===== config.mk =====
export PLATFORM = ihp-sg13g2
export DESIGN_NAME = seq_alu
export DESIGN_NICKNAME = d
export VERILOG_FILES = /design/src/rtl/alu_pkg.sv /design/src/rtl/seq_alu_comb.sv /design/src/rtl/seq_alu.sv
export SDC_FILE = /design/constraint.sdc
export NUM_CORES = 1
export LEC_CHECK = 0
export BUFFER_PORTS_ARGS = -buffer_cell sg13g2_buf_2
export CAP_MARGIN = 20
export CORE_ASPECT_RATIO = 2
export CORE_UTILIZATION = 55
export CTS_CLUSTER_SIZE = 8
export DETAILED_ROUTE_END_ITERATION = 7
export PLACE_DENSITY = 0.85
export RECOVER_POWER = 25
export SETUP_SLACK_MARGIN = 0.05
export SLEW_MARGIN = 20
export SYNTH_ARGS = -nofsm -noshare
export SYNTH_HDL_FRONTEND = slang
export SYNTH_SLANG_ARGS = --single-unit

===== constraint.sdc =====
create_clock -name clk -period 4.1 [get_ports clk]
set_input_delay 0.205 -clock clk [delete_from_list [all_inputs] [get_ports clk]]
set_output_delay 0.205 -clock clk [all_outputs]
set_load 0.02 [all_outputs]

===== src/rtl/alu_pkg.sv =====
// Shared definitions for the sequential ALU: opcodes, FSM states, status bit positions.
package alu_pkg;

  localparam int unsigned OP_W   = 5;
  localparam int unsigned STAT_W = 5;

  localparam logic [OP_W-1:0] OP_TRAP  = 5'd0;
  localparam logic [OP_W-1:0] OP_NOP   = 5'd1;
  localparam logic [OP_W-1:0] OP_NOT   = 5'd2;
  localparam logic [OP_W-1:0] OP_AND   = 5'd3;
  localparam logic [OP_W-1:0] OP_OR    = 5'd4;
  localparam logic [OP_W-1:0] OP_XOR   = 5'd5;
  localparam logic [OP_W-1:0] OP_SHL   = 5'd6;
  localparam logic [OP_W-1:0] OP_SHR   = 5'd7;
  localparam logic [OP_W-1:0] OP_ROL   = 5'd8;
  localparam logic [OP_W-1:0] OP_ROR   = 5'd9;
  localparam logic [OP_W-1:0] OP_INC   = 5'd10;
  localparam logic [OP_W-1:0] OP_DEC   = 5'd11;
  localparam logic [OP_W-1:0] OP_ADD   = 5'd12;
  localparam logic [OP_W-1:0] OP_ADC   = 5'd13;
  localparam logic [OP_W-1:0] OP_SUB   = 5'd14;
  localparam logic [OP_W-1:0] OP_SBC   = 5'd15;
  localparam logic [OP_W-1:0] OP_EQ    = 5'd16;
  localparam logic [OP_W-1:0] OP_GT    = 5'd17;
  localparam logic [OP_W-1:0] OP_LT    = 5'd18;
  localparam logic [OP_W-1:0] OP_GE    = 5'd19;
  localparam logic [OP_W-1:0] OP_LE    = 5'd20;
  localparam logic [OP_W-1:0] OP_LSTAT = 5'd21;
  localparam logic [OP_W-1:0] OP_XSTAT = 5'd22;
  localparam logic [OP_W-1:0] OP_RTT   = 5'd23;

  // status = {trap, overflow, sign, carry, zero}
  localparam int unsigned STAT_ZERO  = 0;
  localparam int unsigned STAT_CARRY = 1;
  localparam int unsigned STAT_SIGN  = 2;
  localparam int unsigned STAT_OVF   = 3;
  localparam int unsigned STAT_TRAP  = 4;

  typedef enum logic [1:0] {
    S_IDLE,
    S_SHIFT,
    S_DONE
  } state_e;

endpackage


===== src/rtl/seq_alu_comb.sv =====
// Single-cycle ALU datapath: result and next status for every non-iterative op.
// Shift/rotate opcodes return the masked operand, which is the n = 0 outcome.
module seq_alu_comb
  import alu_pkg::*;
#(
  parameter int unsigned WIDTH = 20
) (
  input  logic [OP_W-1:0]   opcode,
  input  logic              mode,
  input  logic [WIDTH-1:0]  a,
  input  logic [WIDTH-1:0]  b,
  input  logic [STAT_W-1:0] status,
  output logic [WIDTH-1:0]  res_c,
  output logic [STAT_W-1:0] status_c
);

  localparam int unsigned HALF = WIDTH / 2;
  localparam int unsigned W1   = WIDTH + 1;

  logic [WIDTH-1:0] mask, am, bm, opb;
  logic [WIDTH:0]   sum;
  logic             cin, is_sub, cout, sa, sb, sr, wr_zs;

  // Shared adder/subtractor; carry and sign are taken at bit W_eff-1/W_eff
  always_comb begin
    mask   = mode ? '1 : WIDTH'({HALF{1'b1}});
    am     = a & mask;
    bm     = b & mask;
    opb    = bm;
    cin    = 1'b0;
    is_sub = 1'b0;
    case (opcode)
      OP_INC: opb = WIDTH'(1);
      OP_DEC: begin
        opb    = WIDTH'(1);
        is_sub = 1'b1;
      end
      OP_ADC: cin = status[STAT_CARRY];
      OP_SUB: is_sub = 1'b1;
      OP_SBC: begin
        cin    = status[STAT_CARRY];
        is_sub = 1'b1;
      end
      default: ;
    endcase
    sum  = is_sub ? ({1'b0, am} - {1'b0, opb} - W1'(cin))
                  : ({1'b0, am} + {1'b0, opb} + W1'(cin));
    cout = mode ? sum[WIDTH] : sum[HALF];
    sa   = mode ? am[WIDTH-1]  : am[HALF-1];
    sb   = mode ? opb[WIDTH-1] : opb[HALF-1];
    sr   = mode ? sum[WIDTH-1] : sum[HALF-1];
  end

  always_comb begin
    res_c    = '0;
    status_c = status;
    wr_zs    = 1'b0;
    case (opcode)
      OP_NOT: begin res_c = ~am & mask; wr_zs = 1'b1; end
      OP_AND: begin res_c = am & bm;    wr_zs = 1'b1; end
      OP_OR:  begin res_c = am | bm;    wr_zs = 1'b1; end
      OP_XOR: begin res_c = am ^ bm;    wr_zs = 1'b1; end
      OP_SHL, OP_SHR, OP_ROL, OP_ROR: begin
        res_c = am;
        wr_zs = 1'b1;
      end
      OP_INC, OP_DEC, OP_ADD, OP_ADC, OP_SUB, OP_SBC: begin
        res_c                = sum[WIDTH-1:0] & mask;
        wr_zs                = 1'b1;
        status_c[STAT_CARRY] = cout;
        status_c[STAT_OVF]   = is_sub ? ((sa != sb) && (sr != sa))
                                      : ((sa == sb) && (sr != sa));
      end
      OP_EQ: status_c[STAT_ZERO] = (am == bm);
      OP_GT: status_c[STAT_SIGN] = (am <= bm);
      OP_LT: status_c[STAT_SIGN] = (am < bm);
      OP_GE: begin
        status_c[STAT_ZERO] = (am >= bm);
        status_c[STAT_SIGN] = (am < bm);
      end
      OP_LE: begin
        status_c[STAT_ZERO] = (am <= bm);
        status_c[STAT_SIGN] = (am <= bm);
      end
      OP_TRAP:  status_c[STAT_TRAP] = 1'b1;
      OP_RTT:   status_c[STAT_TRAP] = 1'b0;
      OP_LSTAT: res_c = WIDTH'(status) & mask;
      OP_XSTAT: res_c = status[STAT_TRAP] ? ((am ^ WIDTH'(status)) & mask) : '0;
      OP_NOP:   ;
      default:  ;
    endcase
    if (wr_zs) begin
      status_c[STAT_ZERO] = (res_c == '0);
      status_c[STAT_SIGN] = mode ? res_c[WIDTH-1] : res_c[HALF-1];
    end
  end

endmodule


===== src/rtl/seq_alu.sv =====
// Multi-cycle ALU with valid/ready handshakes, registered status and
// bit-serial shifts/rotates; single-cycle ops come from seq_alu_comb.
module seq_alu
  import alu_pkg::*;
#(
  parameter int unsigned WIDTH = 20
) (
  input  logic             clk,
  input  logic             reset_n,
  input  logic             in_valid,
  output logic             in_ready,
  input  logic [4:0]       opcode,
  input  logic             mode,
  input  logic [WIDTH-1:0] a,
  input  logic [WIDTH-1:0] b,
  output logic             out_valid,
  input  logic             out_ready,
  output logic [WIDTH-1:0] result,
  output logic [4:0]       status
);

  localparam int unsigned HALF  = WIDTH / 2;
  localparam int unsigned AMT_W = $clog2(WIDTH) + 1;

  state_e            state_q, state_d;
  logic [WIDTH-1:0]  result_q, result_d, sh_q, sh_d;
  logic [STAT_W-1:0] status_q, status_d;
  logic [AMT_W-1:0]  cnt_q, cnt_d;
  logic [OP_W-1:0]   op_q, op_d;
  logic              mode_q, mode_d, cy_q, cy_d, out_valid_q, out_valid_d;

  logic [WIDTH-1:0]  res_c, in_mask, sh_mask, step_v;
  logic [STAT_W-1:0] status_c;
  logic [AMT_W-1:0]  amt, weff, n_amt;
  logic              step_cy, accept, is_shift;

  seq_alu_comb #(.WIDTH(WIDTH)) u_comb (
    .opcode   (opcode),
    .mode     (mode),
    .a        (a),
    .b        (b),
    .status   (status_q),
    .res_c    (res_c),
    .status_c (status_c)
  );

  assign in_ready  = (state_q == S_IDLE) | ((state_q == S_DONE) & out_ready);
  assign accept    = in_valid & in_ready;
  assign out_valid = out_valid_q;
  assign result    = result_q;
  assign status    = status_q;

  assign in_mask  = mode ? '1 : WIDTH'({HALF{1'b1}});
  assign amt      = b[AMT_W-1:0];
  assign weff     = mode ? AMT_W'(WIDTH) : AMT_W'(HALF);
  assign n_amt    = (amt > weff) ? weff : amt;
  assign is_shift = (opcode == OP_SHL) || (opcode == OP_SHR) ||
                    (opcode == OP_ROL) || (opcode == OP_ROR);

  // One bit of shift/rotate per cycle on the latched operand
  always_comb begin
    sh_mask = mode_q ? '1 : WIDTH'({HALF{1'b1}});
    step_v  = sh_q;
    step_cy = cy_q;
    case (op_q)
      OP_SHL: begin
        step_v  = (sh_q << 1) & sh_mask;
        step_cy = mode_q ? sh_q[WIDTH-1] : sh_q[HALF-1];
      end
      OP_SHR: begin
        step_v  = sh_q >> 1;
        step_cy = sh_q[0];
      end
      OP_ROL: step_v = ((sh_q << 1) | WIDTH'(mode_q ? sh_q[WIDTH-1] : sh_q[HALF-1])) & sh_mask;
      OP_ROR: step_v = (sh_q >> 1) | (mode_q ? {sh_q[0], {(WIDTH-1){1'b0}}}
                                             : WIDTH'({sh_q[0], {(HALF-1){1'b0}}}));
      default: ;
    endcase
  end

  always_comb begin
    state_d     = state_q;
    result_d    = result_q;
    status_d    = status_q;
    out_valid_d = out_valid_q;
    sh_d        = sh_q;
    cnt_d       = cnt_q;
    op_d        = op_q;
    mode_d      = mode_q;
    cy_d        = cy_q;

    case (state_q)
      S_SHIFT: begin
        sh_d  = step_v;
        cy_d  = step_cy;
        cnt_d = cnt_q - AMT_W'(1);
        if (cnt_q == AMT_W'(1)) begin
          state_d              = S_DONE;
          out_valid_d          = 1'b1;
          result_d             = step_v;
          status_d[STAT_CARRY] = step_cy;
          status_d[STAT_ZERO]  = (step_v == '0);
          status_d[STAT_SIGN]  = mode_q ? step_v[WIDTH-1] : step_v[HALF-1];
        end
      end
      S_DONE: begin
        if (out_ready) begin
          state_d     = S_IDLE;
          out_valid_d = 1'b0;
        end
      end
      default: ;
    endcase

    // Acceptance overrides the DONE->IDLE exit for back-to-back ops
    if (accept) begin
      if (is_shift && (n_amt != '0)) begin
        state_d     = S_SHIFT;
        out_valid_d = 1'b0;
        sh_d        = a & in_mask;
        cnt_d       = n_amt;
        op_d        = opcode;
        mode_d      = mode;
        cy_d        = status_q[STAT_CARRY];
      end else begin
        state_d     = S_DONE;
        out_valid_d = 1'b1;
        result_d    = res_c;
        status_d    = status_c;
      end
    end
  end

  always_ff @(posedge clk or negedge reset_n) begin
    if (!reset_n) begin
      state_q     <= S_IDLE;
      result_q    <= '0;
      status_q    <= '0;
      out_valid_q <= 1'b0;
      sh_q        <= '0;
      cnt_q       <= '0;
      op_q        <= OP_NOP;
      mode_q      <= 1'b0;
      cy_q        <= 1'b0;
    end else begin
      state_q     <= state_d;
      result_q    <= result_d;
      status_q    <= status_d;
      out_valid_q <= out_valid_d;
      sh_q        <= sh_d;
      cnt_q       <= cnt_d;
      op_q        <= op_d;
      mode_q      <= mode_d;
      cy_q        <= cy_d;
    end
  end

endmodule


* Yosys cells after proc, flatten, opt, wreduce, memory -nomap -nowiden
Cells that the tools add are included.
Operators by class: bitwise operators 19, reduce and logical (&&, ||, !) cells 25, equality and inequality tests 38, divide/modulo/power cells 0, add/sub/neg operators 5, shift operators 0, muxes and demuxes 56, $mul 0, $lt $le $gt $ge 4
Operator list (count):
- $mux 20 | 12
- $and 20x20->20 | 8
- $pmux 20 s8 | 1
- $pmux 20 s4 | 1
- $eq 5x4->1 const B | 10
- $eq 5x5->1 const B | 8
- $logic_not 20->1 | 2
- $eq 5x3->1 const B | 6
- $mux 6 | 4
- $mux 1 | 22
- $add 20x20->21 | 1
- $add 21x1->21 | 1
- $mux 21 | 1
- $sub 20x20->21 | 1
- $sub 21x1->21 | 1
- $and 5x20->20 | 1
- $eq 20x20->1 | 1
- $ge 20x20->1 | 1
- $le 20x20->1 | 1
- $lt 20x20->1 | 1
- $not 20->20 | 1
- $or 19x20->20 | 1
- $or 20x1->20 | 1
- $or 20x20->20 | 1
- 37 further kinds | 59
Storage, ports and cells: register bits 61, bits in writable memories 0, ROM bits 0, word-level logic and storage cells 160, memories 0, output and inout port bits 27, bits in latches 0, bits of input ports 50

* Logic depth before layout (Yosys ltp)
Gate-level depths: netlist of the first run.
depth after elaboration 12, mapped depth 21, gate-level depth less buffers 13

* Cells and area by module
Synthesis of the first run repeated with hierarchy kept, for this count alone.
Second synthesis, totals: cells, all modules 1599, area total of the unflattened synthesis 18329.4 sq um
By module, submodules not included:
- seq_alu_comb | cells an instance 1170, instances 1, area an instance 11449.6 sq um, seq. area each 0.0 sq um
- seq_alu | cells an instance 429, instances 1, area an instance 6879.8 sq um, seq. area each 2939.3 sq um

* Least setup slack after synthesis of the first run
No wires, ideal clock.
path type reg-to-reg, start point register status_q[1] (netlist: status[1]), end point register status_q[0] (netlist: status[0]), path slack 1.559 ns, required time 3.979 ns, setup time 0.121 ns, cell stages (with the launch flop) 20, buffers on the path 6, arrival 2.421 ns, period minus slack after synthesis 2.541 ns, cell sequence dfrbpq_1 -> buf_4 -> nand3_1 -> o21ai_1 -> a221oi_1 -> buf_4 -> or4_1 -> buf_4 -> a221oi_1 -> buf_8 -> o21ai_1 -> buf_4 -> a221oi_1 -> buf_2 -> a21oi_2 -> mux2_1 -> a221oi_1 -> nand4_1 -> a22oi_1 -> nand2b_1
Between the ends: longest elaborated chain between the ends 9, elaborated cells on any way between the ends 14, those cells by class 2 x add/sub; 7 x mux; 4 x bitwise; 1 x reduce/logical
RTL lines:
- start, declared | line seq_alu.sv:27 | logic [STAT_W-1:0] status_q, status_d;
- start signal, assigned | line seq_alu.sv:148 | status_q <= status_d;
- $mux 1 | line seq_alu_comb.sv:32 | case (opcode)
- $add 21x1->21 or $sub 21x1->21 (tied branches) | line seq_alu_comb.sv:47, seq_alu_comb.sv:46
- $mux 21 | line seq_alu_comb.sv:46 | sum = is_sub ? ({1'b0, am} - {1'b0, opb} - W1'(cin))
- $and 20x20->20 | line seq_alu_comb.sv:68 | res_c = sum[WIDTH-1:0] & mask;
- $pmux 20 s8 (*) | line seq_alu_comb.sv:58 | case (opcode)
- $logic_not 20->1 (*) | line seq_alu_comb.sv:93 | status_c[STAT_ZERO] = (res_c == '0);
- $mux 1 (*) | line seq_alu_comb.sv:92 | if (wr_zs) begin
- $mux 3 (*) | line seq_alu.sv:117 | if (is_shift && (n_amt != '0)) begin
- $mux 3 (*) | line seq_alu.sv:116 | if (accept) begin
Mark *: on every way between the ends. The rest lies on a longest branch, timed or not. A chain may end at the register's enable or synchronous reset.

* Worst setup path after layout of the first run
start point input opcode[3], end point register status_q[0] (netlist: status[0])
Between the ends: longest elaborated chain between the ends 12, elaborated cells on any way between the ends 46, those cells by class 4 x add/sub; 20 x eq/ne; 10 x mux; 1 x bitwise; 11 x reduce/logical
RTL lines:
- start, declared | line seq_alu.sv:12 | input logic [4:0] opcode,
- $eq 5x4->1 | line seq_alu_comb.sv:32, seq_alu_comb.sv:58
- $reduce_or 2->1 (no source line)
- $mux 20 | line seq_alu_comb.sv:32
- $add 20x20->21 or $sub 20x20->21 (tied branches) | line seq_alu_comb.sv:47, seq_alu_comb.sv:46
- $add 21x1->21 or $sub 21x1->21 (tied branches) | line seq_alu_comb.sv:47, seq_alu_comb.sv:46
- $mux 21 | line seq_alu_comb.sv:46
- $and 20x20->20 | line seq_alu_comb.sv:68
- $pmux 20 s8 | line seq_alu_comb.sv:58
- $logic_not 20->1 | line seq_alu_comb.sv:93
- $mux 1 | line seq_alu_comb.sv:92
- $mux 3 | line seq_alu.sv:117
- $mux 3 | line seq_alu.sv:116
Parallel ways exist; a longest one is shown, timed or not.

==> results of run 1 <==
[per-layer routing]
| layer | vias to the layer above | wire (um) | track usage (%) |
|---|---|---|---|
| Metal5 | - | 167 | 0 |
| Metal1 | 6070 | - | - |
| Metal4 | 37 | 12000 | 5.74 |
| Metal3 | 1377 | 18000 | 16.5 |
| Metal2 | 6015 | 22900 | 38.3 |
[worst paths after layout]
kind / from / to / slack, ps / cells past startpoint
max in group asynchronous: reset_n / result[13] / 2880 / 5
worst max register to register: status[1] / status[0] / 1070 / 13
worst max-delay path: opcode[3] / status[0] / 930 / 19
worst min-delay path: reset_n / cnt_q[5] / 230 / 1
min in group clk: a[1] / sh_q[1] / 230 / 3
worst min register to register: cy_q / cy_q / 290 / 2
[flip-flops by register name (all words and copies together) (netlist names)]
name and count:
cnt_q 6, state_q 2, sh_q 20, op_q 5, cy_q 1, status 5, result 20, mode_q 1
[metrics by stage]
stage | std cells | cell area [sq um] | utilization, %
finish | 1756 | 19400 | 58.1
global route | 1756 | 19400 | 58.1
CTS | 1756 | 19400 | 58.2
detailed placement | 1727 | 18600 | 55.8
global placement | 1727 | 18600 | 55.8
floorplan | 1709 | 18600 | -
[power by group through the flow]
stage,Clock (W),Combinational [W],Sequential [W]
floorplan,0,0.00110,0.00132
global placement,0,0.00151,0.00131
detailed placement,0,0.00155,0.00132
CTS,0.000820,0.00157,0.00132
global route,0.000851,0.00172,0.00134
finish,0.000819,0.00159,0.00132
[cells in the mapped netlist (27+ instances only)]
cell type / n
buf_1: 185
o21ai_1: 194
dfrbpq_1: 60
a221oi_1: 43
nor2b_1: 56
a21oi_1: 180
a22oi_1: 59
xnor2_1: 55
nand2b_1: 52
inv_1: 48
mux2_1: 36
nor2_1: 156
nor3_1: 65
nand4_1: 30
a21o_1: 51
nand3_1: 72
nand2_1: 148
buf_2: 27
and2_1: 53
[cell type report]
class	instances	area (sq um)
clock buffers	25	764
clock inverters	4	21.8
fillers	1919	13900
inverters	49	269
multi-input cells	1369	13400
flip-flops and latches	60	2940
repair buffers	249	1930
[logic make-up (layout without fill, tap and decap cells)]
group | count (synthesis) | count (layout)
buffers and inverters | 280 | 327
multiplexers | 36 | 36
XOR/XNOR | 63 | 63
AO/OA/AOI/OAI | 529 | 529
AND/OR/NAND/NOR | 741 | 741
flip-flops | 60 | 60
[worst max-delay path, delay by kind of cell]
family                 cells  cell delay [ps]
AND/OR/NAND/NOR            7             1030
multiplexers               1              180
AO/OA/AOI/OAI              5              750
buffers and inverters      6             1140
==> summary.md, run 1 <==
| Metric | Value |
|---|---|
| Status | `completed` |
| Resize count post-CTS | `0` |
| CTS root buffer | `buf_8` |
| Sequential area share after synthesis | `15.8%` |
| Hold Buf Count CTS | `0` |
| Max frequency | `0.316 GHz` |
| CTS tree | `done` |
| # nets final | `1804` |
| DR pass1 iterations | `5` |
| Post-synthesis mux area share | `3.51%` |
| Share of layout cells above drive strength 1 | `5.69%` |
| Hold Path Class | `input port to async pin` |
| Net Count, Synth | `1759` |
| Count of different cell masters after synthesis | `33` |
| RD Place Congestion | `0.617` |
| CTS Buf Count | `25` |
| GRT Total Usage | `14.4%` |
| Total gr overflow | `0` |
| Rows | `68` |
| Min Tclk post-route | `3170 ps` |
| Max Cap Viol | `0` |
| Fin Setup TNS | `0 ps` |
| Full die area | `48700 sq um` |
| Psw | `0.00136 W` |
| Int Power | `0.00237 W` |
| Final Hold Viols | `0` |
| Total I/O pin count | `77` |
| Number of global-route vias before repair | `11800` |
| FF+latch count, synth | `60` |
| Worst-path maximum fanout | `8` |
| Crit path launch type | `input port` |
| Xor/xnor share of the synthesized area | `4.92%` |
| Pwr Density | `193 nW/um^2` |
| Synth warnings | `1` |
| Max-slew violation count | `0` |
| Peak VDD IR | `6800 uV` |
| Clock share of power | `21.9%` |
| Number of buffers added on ports | `76` |
| Worst slack at placement | `801 ps` |
| Flop pwr share | `35.4%` |
| First-pass GRT wire length | `80100 um` |
| DR WL/cell | `30.3 um` |
| Clk slew on worst S/H paths | `20 ps` |
| Clock latency on the worst-skew pair | `280 ps` |
| Largest net degree at the start of global routing | `9` |
| Sink Count | `60` |
| HPWL Detailed | `44100 um` |
| TAP cells | `0` |
| Final antenna-violating net count | `0` |
| Commonest register cell after synthesis | `dfrbpq_1` |
| Syn avg cell area | `10.9 sq um` |
| Die span in y | `295 um` |
| Hold Slack | `228 ps` |
| Synthesized-area fraction occupied by and/or/nand/nor cells | `35.1%` |
| N_diodes | `0` |
| Yosys top cell area share | `15.8%` |
| Leakage power | `963 nW` |
| Via Count | `13500` |
| Worst Path Arrival | `3330 ps` |
| Iteration-0 DRC Markers | `1744` |
| Clock skew | `7.06 ps` |
| Power share of the combinational group | `42.7%` |
| Crit Path Class | `input port to register` |
| Postcts setup bufs | `0` |
| Cell taking the most area after synthesis | `dfrbpq_1` |
| Initial core utilization | `55.8%` |
| Compound-gate portion of the synthesized area | `28.7%` |
| Routed WL | `53100 um` |
| Die width | `165 um` |
| Most common cell after layout, fill and taps aside | `o21ai_1` |
| Initial antenna violation count | `0` |
| Largest family of logic cells by synthesized area | `simple AND/OR/NAND/NOR gates` |
| Core footprint | `33300 sq um` |
| Crit-path cells | `buf_2 -> nor2b_1 -> buf_1 -> buf_1 -> buf_1 -> buf_1 -> a21oi_1 -> buf_1 -> nand2b_1 -> nand2_1 -> a221oi_1 -> nor2_1 -> mux2_1 -> a21oi_1 -> o21ai_1 -> nor4_1 -> nand4_1 -> a22oi_1 -> nand2b_1` |
| H-tree levels | `4` |
| CP most frequent cell | `buf_1` |
| Slew HR | `79.6%` |
| Final Cycle Share | `77.3%` |
| Setup WS post-layout | `931 ps` |
| RSZ-0062 raised after global routing | `no` |
| Commonest non-fill, non-tap cells in the layout | `o21ai_1, a21oi_1, buf_1` |
| Via density | `7.69` |
| Crit-path slowest cell | `a221oi_1` |
| Switching Fraction | `36.5%` |
| Cell count after synthesis | `1709` |
| Worst slew pin tran | `512 ps` |
| Layout area overhead | `4.15%` |
| Clock Path Buffers | `3` |
| Endpoints failing setup | `0` |
| Remaining DRCs | `0` |
| Required time worst endpoint | `4260 ps` |
| Worst setup EP type | `register` |
| Ranking of synthesized cells by area | `dfrbpq_1, o21ai_1, a21oi_1` |
| Mapped Area | `18600 sq um` |
| Crit-path max cell delay | `340 ps` |
| Max-fanout violation count | `0` |
| Total power | `0.00373 W` |
Note: power is estimated with default switching activity, not from simulation.
==> run 2: changes to the inputs <==
--- a/config.mk
+++ b/config.mk
@@ -5,13 +5,14 @@
 export SDC_FILE = /design/constraint.sdc
 export NUM_CORES = 1
 export LEC_CHECK = 0
+export ABC_AREA = 1
 export BUFFER_PORTS_ARGS = -buffer_cell sg13g2_buf_2
 export CAP_MARGIN = 20
 export CORE_ASPECT_RATIO = 2
 export CORE_UTILIZATION = 55
 export CTS_CLUSTER_SIZE = 8
 export DETAILED_ROUTE_END_ITERATION = 7
-export PLACE_DENSITY = 0.85
+export PLACE_DENSITY = 0.9
 export RECOVER_POWER = 25
 export SETUP_SLACK_MARGIN = 0.05
 export SLEW_MARGIN = 20
==> constraint.sdc (replaced) <==
create_clock -name clk -period 2.9 [get_ports clk]
set_input_delay 0.145 -clock clk [delete_from_list [all_inputs] [get_ports clk]]
set_output_delay 0.145 -clock clk [all_outputs]
set_load 0.02 [all_outputs]
==> run 2 against run 1 <==
Power increased by 17%. Routed wire length decreased by 35%. Critical path depth increased by 18. Register-to-register slack lost 890 ps. Largest power group is now registers. Via count down 32%. Global-route usage down 1.2 points. Critical endpoint is now status[2]. Synthesized cell count fell by 30%. Worst setup slack lost 760 ps. Non-clock buffer count shrank 72.
==> summary.md, run 2 <==
| Metric | Value |
|---|---|
| Status | `completed` |
| Max-fanout violation count | `0 (unchanged)` |
| Crit-path slowest cell | `dfrbpq_2` |
| Worst Path Arrival | `2890 ps (-440 ps)` |
| Synthesized-area fraction occupied by and/or/nand/nor cells | `37.2% (+2.1 points)` |
| Endpoints failing setup | `0 (unchanged)` |
| Int Power | `0.00293 W (+24%)` |
| Full die area | `35400 sq um (-27%)` |
| Crit Path Class | `register to register` |
| Iteration-0 DRC Markers | `1071 (-39%)` |
| Crit-path max cell delay | `190 ps (-150 ps)` |
| Sink Count | `60 (unchanged)` |
| Largest family of logic cells by synthesized area | `simple AND/OR/NAND/NOR gates` |
| Core footprint | `22600 sq um (-32%)` |
| Layout filler cell count | `1279 (-33%)` |
| Final Hold Viols | `0 (unchanged)` |
| Xor/xnor share of the synthesized area | `2.19% (-2.7 points)` |
| DR pass1 iterations | `5 (unchanged)` |
| Commonest non-fill, non-tap cells in the layout | `nand2_1, inv_1, nor2_1` |
| Worst-path maximum fanout | `3 (-5)` |
| Most common cell after layout, fill and taps aside | `nand2_1` |
| Mapped Area | `12600 sq um (-32%)` |
| Final Cycle Share | `94.0%` |
| First-pass GRT wire length | `53300 um (-33%)` |
| Largest net degree at the start of global routing | `9 (unchanged)` |
| Yosys top cell area share | `23.3% (+7.5 points)` |
| Synth warnings | `1 (unchanged)` |
| Number of global-route vias before repair | `8099 (-31%)` |
| Total gr overflow | `0 (unchanged)` |
| DR WL/cell | `25.6 um (-16%)` |
| Sequential area share after synthesis | `23.3% (+7.5 points)` |
| Power share of the combinational group | `32.7% (-10 points)` |
| Rows | `56 (-18%)` |
| Count of different cell masters after synthesis | `36 (+9.1%)` |
| Via Count | `9187 (-32%)` |
| GRT Total Usage | `13.3% (-1.2 points)` |
| Clk slew on worst S/H paths | `20 ps (about the same)` |
| Min Tclk post-route | `2720 ps` |
| N_diodes | `0 (unchanged)` |
| RD Place Congestion | `0.614 (-0.47%)` |
| Psw | `0.00143 W (+5.1%)` |
| Worst slew pin tran | `389 ps (-124 ps)` |
| Max-slew violation count | `0 (unchanged)` |
| Syn avg cell area | `10.5 sq um (-3.6%)` |
| Total I/O pin count | `77 (unchanged)` |
| Setup WS post-layout | `175 ps (-756 ps)` |
| Ranking of synthesized cells by area | `dfrbpq_1, nand2_1, o21ai_1` |
| Routed WL | `34600 um (-35%)` |
| Share of layout cells above drive strength 1 | `12.6% (+7.0 points)` |
| Cell Area, Placed | `13400 sq um (-28%)` |
| Hold Path Class | `input port to register` |
| Most frequent cell after synthesis | `nand2_1` |
| Required time worst endpoint | `3070 ps (-1190 ps)` |
| # nets final | `1400 (-22%)` |
| Die span in y | `249 um (-16%)` |
| CP most frequent cell | `nand2_2` |
| Cell count after synthesis | `1202 (-30%)` |
| CTS root buffer | `buf_8` |
| Switching Fraction | `32.8% (-3.7 points)` |
| CTS tree | `done` |
| Compound-gate portion of the synthesized area | `25.1% (-3.6 points)` |
| Cell taking the most area after synthesis | `dfrbpq_1` |
| Max Cap Viol | `0 (unchanged)` |
| HPWL Detailed | `28400 um (-36%)` |
| FF+latch count, synth | `60 (unchanged)` |
| Worst slack at placement | `-46.3 ps (-847 ps)` |
| Via density | `6.80 (-12%)` |
| Commonest register cell after synthesis | `dfrbpq_1` |
| Top cells by count, synth | `nand2_1, inv_1, nor2_1` |
| Number of buffers added on ports | `76 (unchanged)` |
| H-tree levels | `4 (unchanged)` |
| Flop pwr share | `40.8% (+5.4 points)` |
| Final antenna-violating net count | `0 (unchanged)` |
| Max frequency | `0.367 GHz` |
| Clock skew | `3.85 ps (-3.20 ps)` |
| Initial antenna violation count | `0 (unchanged)` |
| Net Count, Synth | `1252 (-29%)` |
| TAP cells | `0 (unchanged)` |
| Leakage power | `586 nW (-39%)` |
| Peak VDD IR | `5730 uV (-16%)` |
| RSZ-0062 raised after global routing | `yes` |
| Initial core utilization | `55.9% (about the same)` |
| Die width | `142 um (-14%)` |
| Worst setup EP type | `register` |
| Crit path launch type | `register` |
| Hold Buf Count CTS | `0 (unchanged)` |
| Final Cell Area | `14300 sq um (-26%)` |
| Slew HR | `84.5% (+4.9 points)` |
| Final core utilization | `63.6% (+5.4 points)` |
| Clock latency on the worst-skew pair | `280 ps (about the same)` |
| Clock Path Buffers | `3 (unchanged)` |
| Pwr Density | `305 nW/um^2 (+58%)` |
| Layout area overhead | `13.8%` |
| Clock share of power | `26.5% (+4.6 points)` |
| Post-synthesis mux area share | `0% (-3.5 points)` |
| Remaining DRCs | `0 (unchanged)` |
| CTS Buf Count | `25 (unchanged)` |
[run 2: cells by family (layout without fill, tap and decap cells)]
group	Yosys count	count (layout)
XOR/XNOR	19	19
buffers and inverters	235	385
flip-flops	60	60
AO/OA/AOI/OAI	319	319
AND/OR/NAND/NOR	569	569
[run 2: per-layer routing]
metal / vias up / GRT usage, % / routed length (um)
Metal4: 20 / 3.33 / 6600
Metal3: 859 / 15.9 / 12000
Metal1: 4322 / - / -
Metal2: 3986 / 36.3 / 15900
Metal5: - / 0 / 59
[run 2: worst max-delay path: cells and delay by family (launching register included)]
family / cells / cell delay (ps)
AND/OR/NAND/NOR: 36 / 2360
flip-flops: 1 / 190
buffers and inverters: 1 / 30
[run 2: metrics by stage]
| stage | hold WS, ps | TNS [ps] | total power, W | std cells |
|---|---|---|---|---|
| after global routing | 93.2 | -340 | 0.00459 | 1352 |
| after CTS | 59.9 | 0 | 0.00432 | 1338 |
| after detailed placement | 293 | -92.3 | 0.00315 | 1309 |
| after global placement | 284 | 0 | 0.00310 | 1309 |
| final | 85.5 | 0 | 0.00437 | 1352 |
| after floorplan | 242 | 0 | 0.00264 | 1202 |
[run 2: what timing repair did]
| action | in CTS | in global routing |
|---|---|---|
| resized for setup | 0 | 9 |
| setup buffers | 0 | 14 |
| endpoints found under the setup margin | 0 | 5 |
[run 2: power groups by stage]
stage	Combinational, W	Sequential, W	Clock, W
final	0.00143	0.00178	0.00116
after global routing	0.00158	0.00181	0.00120
after CTS	0.00140	0.00178	0.00115
after detailed placement	0.00137	0.00178	0
after global placement	0.00133	0.00177	0
after floorplan	0.000844	0.00180	0
[run 2: area by class of cell]
| cell class | count | area, sq um | area share (%) |
|---|---|---|---|
| multi-input combinational | 907 | 8160 | 56.9 |
| clock inverter | 4 | 21.8 | 0.152 |
| timing repair buffer | 177 | 1450 | 10.1 |
| clock buffer | 25 | 764 | 5.33 |
| sequential | 60 | 2940 | 20.5 |
| inverter | 179 | 1000 | 6.99 |
[run 2: worst paths after layout]
kind	start	endpoint	slack (ps)	cells after the start
max	status[1]	status[2]	180	37
min	opcode[3]	op_q[3]	90	3
max reg2reg	status[1]	status[2]	180	37
min reg2reg	op_q[4]	op_q[4]	290	2
max in group asynchronous	reset_n	sh_q[16]	1980	4
min in group asynchronous	reset_n	cnt_q[1]	130	1
==> run 3: changes to the inputs <==
--- a/config.mk
+++ b/config.mk
@@ -10,6 +10,7 @@
 export CAP_MARGIN = 20
 export CORE_ASPECT_RATIO = 2
 export CORE_UTILIZATION = 55
+export CTS_BUF_LIST = sg13g2_buf_4 sg13g2_buf_8
 export CTS_CLUSTER_SIZE = 8
 export DETAILED_ROUTE_END_ITERATION = 7
 export PLACE_DENSITY = 0.9
==> constraint.sdc (replaced) <==
create_clock -name clk -period 2.3 [get_ports clk]
set_input_delay 0.115 -clock clk [delete_from_list [all_inputs] [get_ports clk]]
set_output_delay 0.115 -clock clk [all_outputs]
set_load 0.02 [all_outputs]
==> run 3 against run 2 <==
The flow now finishes with violations (setup timing). Highest routed layer unchanged. First-iteration DRC count is 43% higher. Non-clock buffer count is 260 higher. Cell area is 13% higher. Die area stayed put. Clock skew is 3.5 ps higher. Power is 26% higher. Register-to-register slack worse by 660 ps.
==> summary.md, run 3 (synthesis results as in run 2) <==
| Metric | Value |
|---|---|
| N_diodes | `0 (unchanged)` |
| # nets final | `1660 (+19%)` |
| Number of buffers added on ports | `76 (unchanged)` |
| Initial core utilization | `55.9% (unchanged)` |
| Status | `finished with violations` |
| Min Tclk post-route | `2790 ps (+64.7 ps)` |
| Final Cycle Share | `121% (+27 points)` |
| Commonest non-fill, non-tap cells in the layout | `buf_1, inv_1, nand2_1` |
| Via density | `6.59 (-3.1%)` |
| Most common cell after layout, fill and taps aside | `buf_1` |
| Fin cells | `1613 (+19%)` |
| Share of layout cells above drive strength 1 | `13.6% (+0.99 points)` |
| Max Cap Viol | `0 (unchanged)` |
| DR WL/cell | `24.8 um (-2.8%)` |
| Final antenna-violating net count | `0 (unchanged)` |
| Clock Path Buffers | `3 (unchanged)` |
| Hold Slack | `142 ps (+56.7 ps)` |
| Initial antenna violation count | `0 (unchanged)` |
| CTS Buf Count | `25 (unchanged)` |
| Worst Path Arrival | `2920 ps (+30 ps)` |
| CP most frequent cell | `nand2_2` |
| Number of global-route vias before repair | `9259 (+14%)` |
| R2r setup slk | `-490 ps (-660 ps)` |
| Worst slack at placement | `-525 ps (-478 ps)` |
| Clock latency on the worst-skew pair | `240 ps (-40 ps)` |
| Via Count | `10600 (+16%)` |
| Worst-path maximum fanout | `3 (unchanged)` |
| Final Hold Viols | `0 (unchanged)` |
| Failing checks | `setup timing` |
| Clock skew | `7.36 ps (+3.50 ps)` |
| WHS Endpoint | `state_q[1]` |
| Max-fanout violation count | `0 (unchanged)` |
| GRT Total Usage | `15.0% (+1.7 points)` |
| Iteration-0 DRC Markers | `1531 (+43%)` |
| Layout area overhead | `28.8%` |
| Hold Path Class | `input port to register` |
| Min-Delay Path Depth | `4 (+1)` |
| Hold Startpoint | `out_ready` |
| Largest net degree at the start of global routing | `9 (unchanged)` |
| Reg area | `2940 sq um (unchanged)` |
| Multi-input gate area | `8300 sq um (+1.7%)` |
| Clk slew on worst S/H paths | `20 ps (about the same)` |
| Die width | `142 um (unchanged)` |
| Remaining DRCs | `0 (unchanged)` |
| Total gr overflow | `0 (unchanged)` |
| Final core utilization | `71.9% (+8.4 points)` |
| RD Place Congestion | `0.643 (+4.7%)` |
| Slew HR | `87.3% (+2.8 points)` |
| Worst slew pin tran | `319 ps (-69.6 ps)` |
| Full die area | `35400 sq um (unchanged)` |
| Crit-path slowest cell | `dfrbpq_2` |
| DR pass1 iterations | `5 (unchanged)` |
| Setup WS post-layout | `-489 ps (-665 ps)` |
| RSZ-0062 raised after global routing | `yes` |
| Endpoints failing setup | `13 (+13)` |
| CTS root buffer | `buf_8` |
| Max-slew violation count | `0 (unchanged)` |
| Sink Count | `60 (unchanged)` |
| First-pass GRT wire length | `60300 um (+13%)` |
| Routed WL | `40100 um (+16%)` |
| H-tree levels | `4 (unchanged)` |
| Worst setup EP type | `register` |
| Crit Path Class | `register to register` |
| Cell Area, Placed | `15200 sq um (+14%)` |
| Total I/O pin count | `77 (unchanged)` |
| Final Cell Area | `16200 sq um (+13%)` |
| Reg2Reg Capture Point | `status[2]` |
| Crit path launch type | `register` |
| Leakage power | `508 nW (-13%)` |
| Peak VDD IR | `8030 uV (+40%)` |
| TAP cells | `0 (unchanged)` |
| Placed cell count | `1557 (+19%)` |
| Rows | `56 (unchanged)` |
| Pwr Density | `338 nW/um^2 (+11%)` |
| Worst R2R Start | `status[1]` |
| Crit-path max cell delay | `190 ps (about the same)` |
| Core footprint | `22600 sq um (unchanged)` |
| Layout filler cell count | `1057 (-17%)` |
| Die span in y | `249 um (unchanged)` |
| CTS tree | `done` |
| Max frequency | `0.358 GHz (-2.3%)` |
| Register-to-Register Path Depth | `34 (-8.1%)` |
| Required time worst endpoint | `2430 ps (-640 ps)` |
| HPWL Detailed | `32100 um (+13%)` |
[run 3: how the worst max path moves through the flow]
stage	endpoint	slack, ps	depth (start not counted)	startpoint
after global routing	status[0]	-710	33	status[1]
after CTS	status[2]	-350	34	status[1]
after floorplan	status[2]	-130	38	opcode[2]
after global placement	status[0]	-420	35	opcode[3]
after detailed placement	status[0]	-520	35	opcode[3]
final	status[2]	-490	34	status[1]
[run 3: critical path, delay by kind of cell (launching register included)]
kind	cells	cell delay, ps
AND/OR/NAND/NOR	31	2310
flip-flops	1	190
XOR/XNOR	1	80
AO/OA/AOI/OAI	1	60
buffers and inverters	1	30
[run 3: timing repair]
| action | CTS | global route |
|---|---|---|
| setup buffers | 18 | 17 |
| endpoints found under the hold margin | 0 | 0 |
| pin swaps | 16 | 30 |
| resized for setup | 15 | 36 |
| cloned | 0 | 0 |
| hold buffers | 0 | 0 |
| setup endpoints to repair | 13 | 21 |
[run 3: area by class of cell]
class | count | area share [%]
clock inverter | 5 | 0.168
inverter | 179 | 6.17
sequential | 60 | 18.1
clock buffer | 25 | 3.63
multi-input combinational | 907 | 51.1
timing repair buffer | 437 | 20.8
[run 3: routing by layer]
| layer | wire length, um | track usage (%) | up-vias |
|---|---|---|---|
| Metal2 | 17400 | 40.1 | 4543 |
| Metal5 | 97 | 0 | - |
| Metal4 | 9100 | 5.71 | 34 |
| Metal1 | - | - | 4856 |
| Metal3 | 13500 | 17.1 | 1190 |
[run 3: report_power, final]
group	switching, W	internal (W)
clock	0.000380	0.000802
combinational	0.00132	0.000749
sequential	0.000218	0.00201
[run 3: stage by stage]
step                power [W]  TNS [ps]
CTS                   0.00537     -2390
global route          0.00573     -6600
global placement      0.00405     -2600
finish                0.00548     -3720
detailed placement    0.00413     -4050
floorplan             0.00335      -411
